File: config.mk
export PLATFORM = asap7
export DESIGN_NAME = glitch_cmd_parser
export DESIGN_NICKNAME = d
export VERILOG_FILES = /design/src/rtl/glitch_cmd_parser.sv
export SDC_FILE = /design/constraint.sdc
export NUM_CORES = 1
export LEC_CHECK = 0
export BUFFER_PORTS_ARGS = -buffer_cell BUFx2_ASAP7_75t_R
export CAP_MARGIN = 20
export CORE_MARGIN = 1.2
export CORE_UTILIZATION = 45
export CORNER = WC
export CTS_CLUSTER_DIAMETER = 20
export DETAILED_ROUTE_END_ITERATION = 7
export PLACE_DENSITY = 0.72
export SLEW_MARGIN = 10
export SYNTH_ARGS = -nofsm -noshare
export SYNTH_HDL_FRONTEND = slang
export SYNTH_SLANG_ARGS = --single-unit
File: constraint.sdc
# times in ps, capacitances in fF
create_clock -name clk -period 940 [get_ports clk]
set_clock_uncertainty 10 [all_clocks]
set_input_delay 141 -clock clk [delete_from_list [all_inputs] [get_ports clk]]
set_output_delay 141 -clock clk [all_outputs]
set_load 2 [all_outputs]
File: src/rtl/glitch_cmd_parser.sv
// Framed multi-channel command decoder: opcode, channel, delay/width body, optional checksum.
// Optional trailing XOR checksum byte is enabled by defining GLITCH_CMD_CHECKSUM_EN.
module glitch_cmd_parser #(
  parameter int unsigned NUM_CH         = 2,
  parameter int unsigned DELAY_BYTES    = 2,
  parameter int unsigned WIDTH_BYTES    = 1,
  parameter int unsigned TIMEOUT_CYCLES = 1000
) (
  input  logic                          clk,
  input  logic                          rst_n,
  input  logic [7:0]                    rx_data,
  input  logic                          rx_valid,
  output logic [NUM_CH-1:0]             glitch_en,
  output logic [NUM_CH*8*DELAY_BYTES-1:0] delay_out,
  output logic [NUM_CH*8*WIDTH_BYTES-1:0] width_out,
  output logic                          busy,
  output logic                          err
);

  localparam int unsigned DELAY_W  = 8 * DELAY_BYTES;
  localparam int unsigned WIDTH_W  = 8 * WIDTH_BYTES;
  localparam int unsigned MaxBytes = (DELAY_BYTES > WIDTH_BYTES) ? DELAY_BYTES : WIDTH_BYTES;
  localparam int unsigned CntW     = (MaxBytes > 1) ? $clog2(MaxBytes) : 1;
  localparam int unsigned TmoW     = (TIMEOUT_CYCLES > 1) ? $clog2(TIMEOUT_CYCLES + 1) : 1;
  localparam logic [CntW-1:0] DelayLast = CntW'(DELAY_BYTES - 1);
  localparam logic [CntW-1:0] WidthLast = CntW'(WIDTH_BYTES - 1);
  localparam logic [TmoW-1:0] TmoLast   = TmoW'((TIMEOUT_CYCLES > 0) ? TIMEOUT_CYCLES - 1 : 0);
  localparam logic [8:0]      NumChW    = 9'(NUM_CH);

  typedef enum logic [2:0] {
    StIdle, StChan, StDelay, StWidth, StCsum, StCommit
  } state_e;

  typedef enum logic [1:0] {
    OpLoadFire = 2'd0,
    OpLoad     = 2'd1,
    OpFire     = 2'd2
  } op_e;

  state_e                    state_q, state_d;
  op_e                       op_q, op_d;
  logic [7:0]                ch_q, ch_d;
  logic                      bad_q, bad_d;
  logic [CntW-1:0]           cnt_q, cnt_d;
  logic [TmoW-1:0]           tmo_q, tmo_d;
  logic [DELAY_W-1:0]        delay_sh_q, delay_sh_d;
  logic [WIDTH_W-1:0]        width_sh_q, width_sh_d;
  logic [NUM_CH-1:0]         glitch_en_q, glitch_en_d;
  logic [NUM_CH*DELAY_W-1:0] delay_q, delay_d;
  logic [NUM_CH*WIDTH_W-1:0] width_q, width_d;
  logic                      err_q, err_d;
`ifdef GLITCH_CMD_CHECKSUM_EN
  logic [7:0]                csum_q, csum_d;
`endif

  logic commit;
  logic bad_fin;

  always_comb begin
    state_d     = state_q;
    op_d        = op_q;
    ch_d        = ch_q;
    bad_d       = bad_q;
    cnt_d       = cnt_q;
    delay_sh_d  = delay_sh_q;
    width_sh_d  = width_sh_q;
    glitch_en_d = '0;
    delay_d     = delay_q;
    width_d     = width_q;
    err_d       = 1'b0;
    commit      = 1'b0;
    bad_fin     = bad_q;
`ifdef GLITCH_CMD_CHECKSUM_EN
    csum_d      = csum_q;
`endif

    unique case (state_q)
      // COMMIT lasts one cycle and accepts the next opcode exactly like IDLE.
      StIdle, StCommit: begin
        state_d = StIdle;
        if (rx_valid && rx_data <= 8'h02) begin
          state_d    = StChan;
          op_d       = op_e'(rx_data[1:0]);
          bad_d      = 1'b0;
          cnt_d      = '0;
          delay_sh_d = '0;
          width_sh_d = '0;
`ifdef GLITCH_CMD_CHECKSUM_EN
          csum_d     = rx_data;
`endif
        end
      end
      StChan: begin
        if (rx_valid) begin
          ch_d  = rx_data;
          bad_d = ({1'b0, rx_data} >= NumChW);
`ifdef GLITCH_CMD_CHECKSUM_EN
          csum_d = csum_q ^ rx_data;
`endif
          if (op_q == OpFire) begin
`ifdef GLITCH_CMD_CHECKSUM_EN
            state_d = StCsum;
`else
            commit  = 1'b1;
            bad_fin = bad_d;
`endif
          end else begin
            state_d = StDelay;
            cnt_d   = '0;
          end
        end
      end
      StDelay: begin
        if (rx_valid) begin
          delay_sh_d = (delay_sh_q << 8) | DELAY_W'(rx_data);
`ifdef GLITCH_CMD_CHECKSUM_EN
          csum_d = csum_q ^ rx_data;
`endif
          if (cnt_q == DelayLast) begin
            cnt_d   = '0;
            state_d = StWidth;
          end else begin
            cnt_d = cnt_q + 1'b1;
          end
        end
      end
      StWidth: begin
        if (rx_valid) begin
          width_sh_d = (width_sh_q << 8) | WIDTH_W'(rx_data);
`ifdef GLITCH_CMD_CHECKSUM_EN
          csum_d = csum_q ^ rx_data;
`endif
          if (cnt_q == WidthLast) begin
            cnt_d = '0;
`ifdef GLITCH_CMD_CHECKSUM_EN
            state_d = StCsum;
`else
            commit  = 1'b1;
`endif
          end else begin
            cnt_d = cnt_q + 1'b1;
          end
        end
      end
      StCsum: begin
`ifdef GLITCH_CMD_CHECKSUM_EN
        if (rx_valid) begin
          commit  = 1'b1;
          bad_fin = bad_q | (rx_data != csum_q);
        end
`else
        state_d = StIdle;
`endif
      end
      default: state_d = StIdle;
    endcase

    if (commit) begin
      state_d = StCommit;
      if (bad_fin) begin
        err_d = 1'b1;
      end else begin
        for (int k = 0; k < NUM_CH; k++) begin
          if (ch_d == 8'(k)) begin
            if (op_q != OpFire) begin
              delay_d[k*DELAY_W +: DELAY_W] = delay_sh_d;
              width_d[k*WIDTH_W +: WIDTH_W] = width_sh_d;
            end
            if (op_q != OpLoad) glitch_en_d[k] = 1'b1;
          end
        end
      end
    end

    if (rx_valid || state_q == StIdle || state_q == StCommit) begin
      tmo_d = '0;
    end else begin
      tmo_d = tmo_q + 1'b1;
    end

    // A byte arriving on the expiry cycle wins over the timeout.
    if (TIMEOUT_CYCLES > 0 && !rx_valid && state_q != StIdle && state_q != StCommit &&
        tmo_q == TmoLast) begin
      state_d    = StIdle;
      err_d      = 1'b1;
      tmo_d      = '0;
      bad_d      = 1'b0;
      cnt_d      = '0;
      delay_sh_d = '0;
      width_sh_d = '0;
    end
  end

  always_ff @(posedge clk or negedge rst_n) begin
    if (!rst_n) begin
      state_q     <= StIdle;
      op_q        <= OpLoadFire;
      ch_q        <= '0;
      bad_q       <= 1'b0;
      cnt_q       <= '0;
      tmo_q       <= '0;
      delay_sh_q  <= '0;
      width_sh_q  <= '0;
      glitch_en_q <= '0;
      delay_q     <= '0;
      width_q     <= '0;
      err_q       <= 1'b0;
`ifdef GLITCH_CMD_CHECKSUM_EN
      csum_q      <= '0;
`endif
    end else begin
      state_q     <= state_d;
      op_q        <= op_d;
      ch_q        <= ch_d;
      bad_q       <= bad_d;
      cnt_q       <= cnt_d;
      tmo_q       <= tmo_d;
      delay_sh_q  <= delay_sh_d;
      width_sh_q  <= width_sh_d;
      glitch_en_q <= glitch_en_d;
      delay_q     <= delay_d;
      width_q     <= width_d;
      err_q       <= err_d;
`ifdef GLITCH_CMD_CHECKSUM_EN
      csum_q      <= csum_d;
`endif
    end
  end

  assign glitch_en = glitch_en_q;
  assign delay_out = delay_q;
  assign width_out = width_q;
  assign err       = err_q;
  assign busy      = (state_q != StIdle);

endmodule

==> results.toml, run 1 <==
[clock_tree]
cts-root-buf = "BUFx4"
insertion_delay_ps = 97
clock_sinks = 100
hold_buffers = 0
clockBufferDepth = 2
clk_pin_slew_ps = 43
cts-resized-gates = 0
cts_setup_buffers = 0
cts_tree = "built"
htreeDepth = 3
cts-buffers-inserted = 9

[grt]
grt_pass1_wl_um = 2420
grt_util_all_layers = 0.0783
grt_overflow = 0
grt_pass1_vias = 4581
grt_max_degree = 56

[synth]
synth-seq-cells = 100
synth-main-ff-cell = "DFFASRHQNx1"
synth_cells = 499
yosys.area.top_type_share = 0.497
synth_warnings = 1
synth_cell_types = 39
async_flop_share = 1.00
ys_top_cells_by_area = "DFFASRHQNx1 (50%), OA21x2 (7.2%), AO31x2 (5.5%)"
yosysTopAreaCell = "DFFASRHQNx1"
avgSynthCellArea_um2 = 0.153
synth_area_um2 = 76.2
yosysSeqAreaShare = 0.497

[drt]
drt_first_pass_iters = 4
postRouteAntennaNets = 0
wirelength_um = 1530
drtIter0Drc = 187
vias = 5171
drt_drc_violations_left = 0
via_per_inst = 6.93
avgRoutedWirePerCell_um = 2.05

[sta]
setup_ws_ps = 318
setup_violations = 0
rsz0062_at_grt = "false"
tightestPinTransition_ps = 259
period_needed_ps = 622
drv_slew = 0
slew_headroom = 0.189
fin_crit_sh = 0.662
hold_viol = 0
fin_tns_setup_ps = 0
fmax_mhz = 1610

[power]
design_power_total_w = 0.000252
power-per-cell-area_nw_per_um2 = 2860
leakage_nw = 903
ir_drop_mv = 0.991

[job]
max_cap_violations = 0

[setup_path]
worstPathMaxFanout = 25
path_class = "register to register"
arrival_ps = 680
endpoint_kind = "register"
critPathRequiredTime_ps = 998
startpoint_type = "register"

[layout]
mostFrequentLayoutCells = "DFFASRHQNx1 (100), TIEHIx1 (100), INVx1 (79), BUFx2 (64), OA21x2 (54)"
area_delta_synth_final_pct = 15.6
layout-drive-gt1-share = 0.330
fin_nets = 658
fillCellCount = 836
antennaDiodeCount = 0

[floorplanning]
die_area_um2 = 238
die_w_um = 15.4
fp-row-count = 47
initial_core_util = 0.463
die_y_um = 15.4
fp.coreArea_um2 = 164
num_io_pins = 63

[min_path]
hp-class = "input pin to async pin"

[place]
dp_worst_setup_slack_ps = 234
place_congestion = 0.569
dp_hpwl_um = 1110
port-buffer-count = 62

[run_status]
status = "finished clean"
==> routing by layer <==
metal  part of all wire  global-route usage  wire length (um)  vias up
M4                 0.11              0.0214               172       43
M3                 0.48               0.147               729      366
M5                0.023              0.0216                35        0
M6                    0                   0                 0        0
M1                    -                   -                 -     1889
M7                    0                   0                 0        -
M2                 0.39               0.193               588     2873
==> cells in the mapped netlist, types with 4 or more instances <==
| cell type | n |
|---|---|
| AND4x1 | 14 |
| OR3x1 | 13 |
| OAI22x1 | 10 |
| OA21x2 | 54 |
| AO21x1 | 32 |
| INVx1 | 80 |
| AO22x1 | 9 |
| DFFASRHQNx1 | 100 |
| NAND2x1 | 27 |
| AO31x2 | 18 |
| AOI21x1 | 9 |
| NOR2x1 | 5 |
| AND3x1 | 8 |
| BUFx2 | 23 |
| AND2x2 | 37 |
| OAI21x1 | 6 |
| AO32x1 | 7 |
| OR4x1 | 5 |
| OA211x2 | 4 |
| BUFx3 | 4 |
==> state kept, by name, indices dropped and copies added, names as in the netlist <==
register    flops
ch_q            8
err             1
tmo_q          10
delay_out      32
op_q            2
width_sh_q      8
state_q         3
glitch_en       2
cnt_q           1
delay_sh_q     16
width_out      16
bad_q           1
==> where the power goes <==
part	internal, W	total, W	switching [W]
Sequential	0.0000899	0.000104	0.0000134
Clock	0.0000276	0.0000599	0.0000322
Combinational	0.0000381	0.0000888	0.0000500
Total	0.000156	0.000252	0.0000956
==> through the flow <==
| stage | hold slack, ps | utilization | cells | area [um2] |
|---|---|---|---|---|
| final | 63.8 | 0.536 | 746 | 88.1 |
| after global routing | 64.3 | 0.536 | 746 | 88.1 |
| after CTS | 67.5 | 0.534 | 744 | 87.9 |
| after detailed placement | 75.0 | 0.521 | 728 | 85.7 |
| after global placement | 74.4 | 0.521 | 728 | 85.7 |
| after floorplan | 71.1 | - | 598 | 80.6 |
==> final timing paths <==
path                               startpoint             to  slack, ps  cells past startpoint
worst max-delay path               state_q[1]   glitch_en[0]        318                      6
worst min-delay path                    rst_n   delay_out[5]         64                      1
worst max register to register     state_q[1]   glitch_en[0]        318                      6
worst min register to register  width_out[13]  width_out[13]         74                      1
max in group asynchronous               rst_n        op_q[0]        651                      2
min in group clk                width_out[13]  width_out[13]         74                      1
==> cell type report <==
class / count / area [um2] / share of cell area
clock buffer: 13 / 1.68 / 0.0190
clock inverter: 3 / 0.496 / 0.00562
inverter: 82 / 3.63 / 0.0412
multi-input combinational: 286 / 32.2 / 0.365
sequential: 100 / 37.9 / 0.430
tap: 94 / 2.74 / 0.0311
tie: 100 / 4.37 / 0.0496
timing repair buffer: 68 / 5.12 / 0.0581
==> worst max-delay path, stage by stage (launching register included) <==
cell and delay, ps:
DFFASRHQNx1 179, NAND2x2 50, OR5x1 112, AOI22x1 33
BUFx2 102, OA211x2 70, AND2x2 31
==> kinds of logic (layout without fill, tap and decap cells) <==
logic type | count (synthesis) | in the layout | share of synthesized area
AOI/OAI and AO/OA | 159 | 159 | 0.261
xor gates and xnor gates | 5 | 5 | 0.0105
buffers and inverters | 112 | 166 | 0.0798
DFF | 100 | 100 | 0.497
other | 1 | 100 | 0.000574
and+or+nand+nor | 122 | 122 | 0.150
No activity file was read; power rests on OpenSTA's default activity.
==> run 2: changes to the inputs <==
Settings changed: ABC_AREA set to 1, PLACE_DENSITY 0.72 to 0.71.
Clock period 940 ps to 650 ps, I/O delays scaled along.
==> run 2 against run 1 <==
- clock power increased by 35%
- critical path depth increased by 4
- total power increased by 120%
- via count increased by 7.9%
- largest power group is now combinational cells
- routed wire length increased by 6.2%
- count of clock-buffer cells in the layout decreased by 1
- hold slack got worse by 39 ps
- global-route usage increased by 0.33 points
- critical endpoint is now width_out[0]
- non-clock buffer count increased by 13
==> results.toml, run 2 <==
[place]
port-buffer-count = 62
dp_hpwl_um = 1190
dp_worst_setup_slack_ps = 16.8
place_inst = 807
place_congestion = 0.573

[layout]
mostFrequentLayoutCells = "OAI21x1 (126), DFFASRHQNx1 (100), TIEHIx1 (100), INVx1 (95), BUFx2 (76)"
area_delta_synth_final_pct = 13.9
utilization = 0.527
fin_nets = 736
largest_reg_flops = 32
fillCellCount = 937
mostFrequentLayoutCell = "OAI21x1"
layout-drive-gt1-share = 0.200
instances_no_fill = 828
multi_input_area_um2 = 36.5
antennaDiodeCount = 0
regArea_um2 = 37.9

[power]
pwr-share-seq = 0.324
power-per-cell-area_nw_per_um2 = 5960
swShare = 0.479
leakage_nw = 910
pwr-share-clk = 0.145
design_power_total_w = 0.000561
combPwrFrac = 0.532
intPower_w = 0.000291
net-switching-power_w = 0.000269
ir_drop_mv = 1.68

[min_path]
hp-class = "input pin to async pin"

[clock_tree]
insertion_delay_ps = 100
clock_sinks = 100
clockBufferDepth = 2
hold_buffers = 0
cts-buffers-inserted = 9
clk_pin_slew_ps = 43
htreeDepth = 3
cts_tree = "built"
cts-root-buf = "BUFx4"

[setup_path]
endpoint_kind = "register"
arrival_ps = 669
path_class = "register to register"
worstPathMaxFanout = 48
critPathRequiredTime_ps = 703
startpoint_type = "register"

[job]
max_cap_violations = 0

[synth]
synthTopCellsByCount = "OAI21x1 (126), DFFASRHQNx1 (100), INVx1 (95), NOR2x1 (66), AO21x1 (21)"
synth_cells = 562
yosysSeqAreaShare = 0.459
synth-main-ff-cell = "DFFASRHQNx1"
yosys.area.top_type_share = 0.459
synth_cell_types = 32
avgSynthCellArea_um2 = 0.147
ys_top_cells_by_area = "DFFASRHQNx1 (46%), OAI21x1 (18%), NOR2x1 (7.0%)"
yosysTopAreaCell = "DFFASRHQNx1"
synth-seq-cells = 100
synth_warnings = 1
async_flop_share = 1.00
synth_area_um2 = 82.6
synth_most_common_cell = "OAI21x1"

[drt]
dr_wl_m4_um = 146
vias = 5580
via_per_inst = 6.74
drt_drc_violations_left = 0
postRouteAntennaNets = 0
wirelength_um = 1620
drtIter0Drc = 123
drt_first_pass_iters = 3
avgRoutedWirePerCell_um = 1.96
wl_m3_um = 828
m2_length_um = 603

[floorplanning]
initial_core_util = 0.463
die_area_um2 = 254
fp-row-count = 49
die_w_um = 15.9
fp.coreArea_um2 = 179
die_y_um = 15.9
num_io_pins = 63

[sta]
fmax_mhz = 1620
fin_tns_setup_ps = 0
tightestPinTransition_ps = 228
rsz0062_at_grt = "false"
setup_violations = 0
drv_slew = 0
hold_viol = 0
fin_crit_sh = 0.947
slew_headroom = 0.288
setup_ws_ps = 34.2
period_needed_ps = 616

[grt]
grt_max_degree = 57
grt_util_all_layers = 0.0816
grt_pass1_wl_um = 2620
grt_pass1_vias = 5197
grt_overflow = 0

[run_status]
status = "finished clean"
-- run 2: changes by cell type in the layout (fill, tap and decap cells not counted), moves of 10 or more --
cell     change
INVx1       +16
OA21x2      -40
OAI22x1     -10
AO21x1      -11
AND2x2      -26
AOI22x1     +15
BUFx2       +12
AO31x2      -18
OAI21x1    +120
AND4x1      -14
NOR2x1      +61
-- run 2: metal layers --
layer / vias up / global-route usage / share of wire
M2: 3212 / 0.186 / 0.37
M3: 301 / 0.166 / 0.51
M4: 41 / 0.0239 / 0.090
M7: - / 0 / 0
M1: 2026 / - / -
M6: 0 / 0 / 0
M5: 0 / 0.0226 / 0.025
-- run 2: worst paths after layout --
check | start | end | slack, ps | cells past startpoint
worst min-delay path | rst_n | delay_out[13] | 25 | 1
worst max-delay path | state_q[1] | width_out[0] | 34 | 10
max in group asynchronous | rst_n | delay_sh_q[13] | 410 | 2
worst max register to register | state_q[1] | width_out[0] | 34 | 10
worst min register to register | delay_out[25] | delay_out[25] | 84 | 3
min in group clk | rx_data[0] | op_q[0] | 26 | 2
-- run 2: power by group through the flow --
stage / Clock [W] / Combinational [W] / Sequential, W
floorplan: 0 / 0.000258 / 0.000182
global placement: 0 / 0.000291 / 0.000184
detailed placement: 0 / 0.000296 / 0.000185
CTS: 0.0000826 / 0.000297 / 0.000182
global route: 0.0000870 / 0.000314 / 0.000184
finish: 0.0000811 / 0.000298 / 0.000182
-- run 2: cell families (layout without fill, tap and decap cells) --
family                 after synthesis  after routing  synth area share
AOI/OAI and AO/OA                  195            195             0.272
buffers and inverters              129            198            0.0985
DFF                                100            100             0.459
other                                1            100          0.000529
and+or+nand+nor                    137            137             0.170
-- run 2: worst max-delay path: stages (launching register included) --
cell         delay, ps
DFFASRHQNx1        134
INVx4               28
NOR2x2              30
NAND2x2             52
OAI21x1             37
NAND2x2             40
AOI21x1             31
NAND2x1             34
BUFx6f              69
OAI21x1             42
OAI21x1             20
-- run 2: area by class of cell --
| type | count | area share |
|---|---|---|
| clock buffers | 12 | 0.0146 |
| clock inverters | 4 | 0.00403 |
| inverters | 101 | 0.0485 |
| multi-input cells | 332 | 0.388 |
| flip-flops and latches | 100 | 0.403 |
| well taps | 98 | 0.0304 |
| tie cells | 100 | 0.0465 |
| repair buffers | 81 | 0.0654 |
-- run 2: timing repair --
action	4_1_cts	5_1_grt
resized for setup	0	1
endpoints found under the hold margin	0	0
endpoints found under the setup margin	0	43
setup buffers	0	5
-- run 2: stage by stage --
stage,instance area [um2],hold WS [ps]
2_1_floorplan,86.9,59.3
3_3_place_gp,92.0,84.8
3_5_place_dp,92.0,85.6
4_1_cts,93.7,21.4
5_1_grt,94.1,16.3
6_report,94.1,24.7
==> run 3: changes to the inputs <==
Settings changed: PLACE_DENSITY 0.71 to 0.74.
Clock period 650 ps to 502 ps, I/O delays scaled along.
==> run 3 against run 2 <==
- the flow now finishes with violations (negative setup slack)
- largest power group unchanged
- combinational power up 50%
- sequential power rose by 28%
- critical path type unchanged
- final cell count up 6.2%
==> results.toml, run 3 (synthesis results as in run 2) <==
[run_status]
status = "finished with violations"
failed_checks = "negative setup slack"

[power]
pwr-share-clk = 0.126
swShare = 0.463
pwr-share-seq = 0.300
combPwrFrac = 0.574
leakage_nw = 1080
net-switching-power_w = 0.000360
ir_drop_mv = 2.33
power-per-cell-area_nw_per_um2 = 7740
intPower_w = 0.000417

[place]
dp_hpwl_um = 1250
placed_cell_area_um2 = 94.8
place_congestion = 0.556
port-buffer-count = 62

[drt]
avgRoutedWirePerCell_um = 1.89
drt_first_pass_iters = 4
drtIter0Drc = 133
wirelength_um = 1670
vias = 5692
postRouteAntennaNets = 0
dr_wl_m4_um = 173
wl_m3_um = 840
via_per_inst = 6.48
m2_length_um = 622
drt_drc_violations_left = 0

[setup_path]
endpoint_kind = "register"
critPathRequiredTime_ps = 559
r2r_slack_ps = -8
arrival_ps = 567
worstPathMaxFanout = 6
reg2reg_depth = 10
timing.rr.start = "state_q[0]"
startpoint_type = "register"
path_class = "register to register"
r2r_end = "delay_out[13]"

[sta]
setup_ws_ps = -8.37
drv_slew = 0
tightestPinTransition_ps = 201
slew_headroom = 0.373
fmax_mhz = 1960
fin_crit_sh = 1.02
period_needed_ps = 510
rsz0062_at_grt = "true"
hold_viol = 0
setup_violations = 35

[floorplanning]
die_y_um = 15.9
fp-row-count = 49
fp.coreArea_um2 = 179
die_area_um2 = 254
initial_core_util = 0.463
die_w_um = 15.9
num_io_pins = 63

[layout]
largest_reg_flops = 32
layout-drive-gt1-share = 0.261
mostFrequentLayoutCells = "OAI21x1 (126), DFFASRHQNx1 (100), TIEHIx1 (100), BUFx2 (94), INVx1 (92)"
fin_nets = 788
finalInstanceArea_um2 = 101
utilization = 0.563
area_delta_synth_final_pct = 21.7
mostFrequentLayoutCell = "OAI21x1"
antennaDiodeCount = 0

[clock_tree]
insertion_delay_ps = 99
cts_tree = "built"
clock_sinks = 100
clockBufferDepth = 2
cts-buffers-inserted = 9
cts-root-buf = "BUFx4"
clk_pin_slew_ps = 45
htreeDepth = 3

[grt]
grt_pass1_wl_um = 2660
grt_util_all_layers = 0.0827
grt_pass1_vias = 5322
grt_max_degree = 52
grt_overflow = 0

[job]
max_cap_violations = 0

[min_path]
hp-class = "input pin to async pin"
run 3: cell count changes in the layout (fill, tap and decap cells not counted), moves of 2 or more:
| cell | before | now |
|---|---|---|
| BUFx6f | 2 | 22 |
| NAND2x1 | 20 | 17 |
| INVx1 | 95 | 92 |
| BUFx12f | 0 | 5 |
| BUFx3 | 2 | 12 |
| BUFx2 | 76 | 94 |
| NAND2x2 | 7 | 10 |
| INVx6 | 2 | 0 |
run 3: power by group through the flow:
stage,registers (W),logic (W),clock network [W]
after global routing,0.000236,0.000469,0.000105
after global placement,0.000237,0.000395,0
final,0.000233,0.000447,0.0000978
after CTS,0.000233,0.000422,0.0000988
after floorplan,0.000235,0.000338,0
after detailed placement,0.000238,0.000400,0
run 3: worst max path at each step:
stage	start	endpoint	cells after the start
2_1_floorplan	state_q[0]	delay_out[0]	11
6_report	state_q[0]	delay_out[13]	10
3_3_place_gp	state_q[1]	delay_out[4]	10
3_5_place_dp	state_q[1]	delay_out[18]	10
4_1_cts	state_q[1]	delay_out[19]	10
5_1_grt	state_q[0]	delay_out[2]	10
run 3: metrics by stage:
stage                     setup WS [ps]  hold WS, ps  total power (W)  cells  setup TNS, ps
after floorplan                   -21.3         37.1         0.000573    661           -809
after CTS                         -11.2        0.248         0.000754    858           -391
after detailed placement          -9.60         85.4         0.000639    833           -468
final                             -8.37         21.4         0.000778    879           -130
after global placement            -4.13         84.4         0.000631    833          -53.6
after global routing              -21.2         18.2         0.000810    879           -757
run 3: per-layer routing:
metal	global-route usage	part of all wire	up-vias
M7	0	0	-
M6	0	0	0
M5	0.0139	0.017	0
M4	0.0292	0.10	37
M3	0.165	0.50	336
M2	0.195	0.37	3190
M1	-	-	2129
run 3: worst max-delay path: stages (launching register included):
cell         delay (ps)
DFFASRHQNx1         128
BUFx3                46
OR3x2                59
OAI21x1              22
NAND2x2              21
AOI21x1              31
NAND2x2              34
INVx3                28
NAND2x2              30
BUFx6f               40
OAI21x1              20
run 3: repair_timing:
action	in CTS	in global routing
setup buffers	8	16
setup endpoints to repair	77	77
pin swaps	2	21
hold buffers	1	1
gates cloned	1	4
endpoints found under the hold margin	1	18
resized for setup	14	30
run 3: area by class of cell:
type                    count  area, um2
clock buffers              12       1.27
multi-input cells         332       36.8
flip-flops and latches    100       37.9
repair buffers            133       12.5
clock inverters             3      0.262
tie cells                 100       4.37
fillers                   871       78.0
well taps                  98       2.86
inverters                 101       4.64
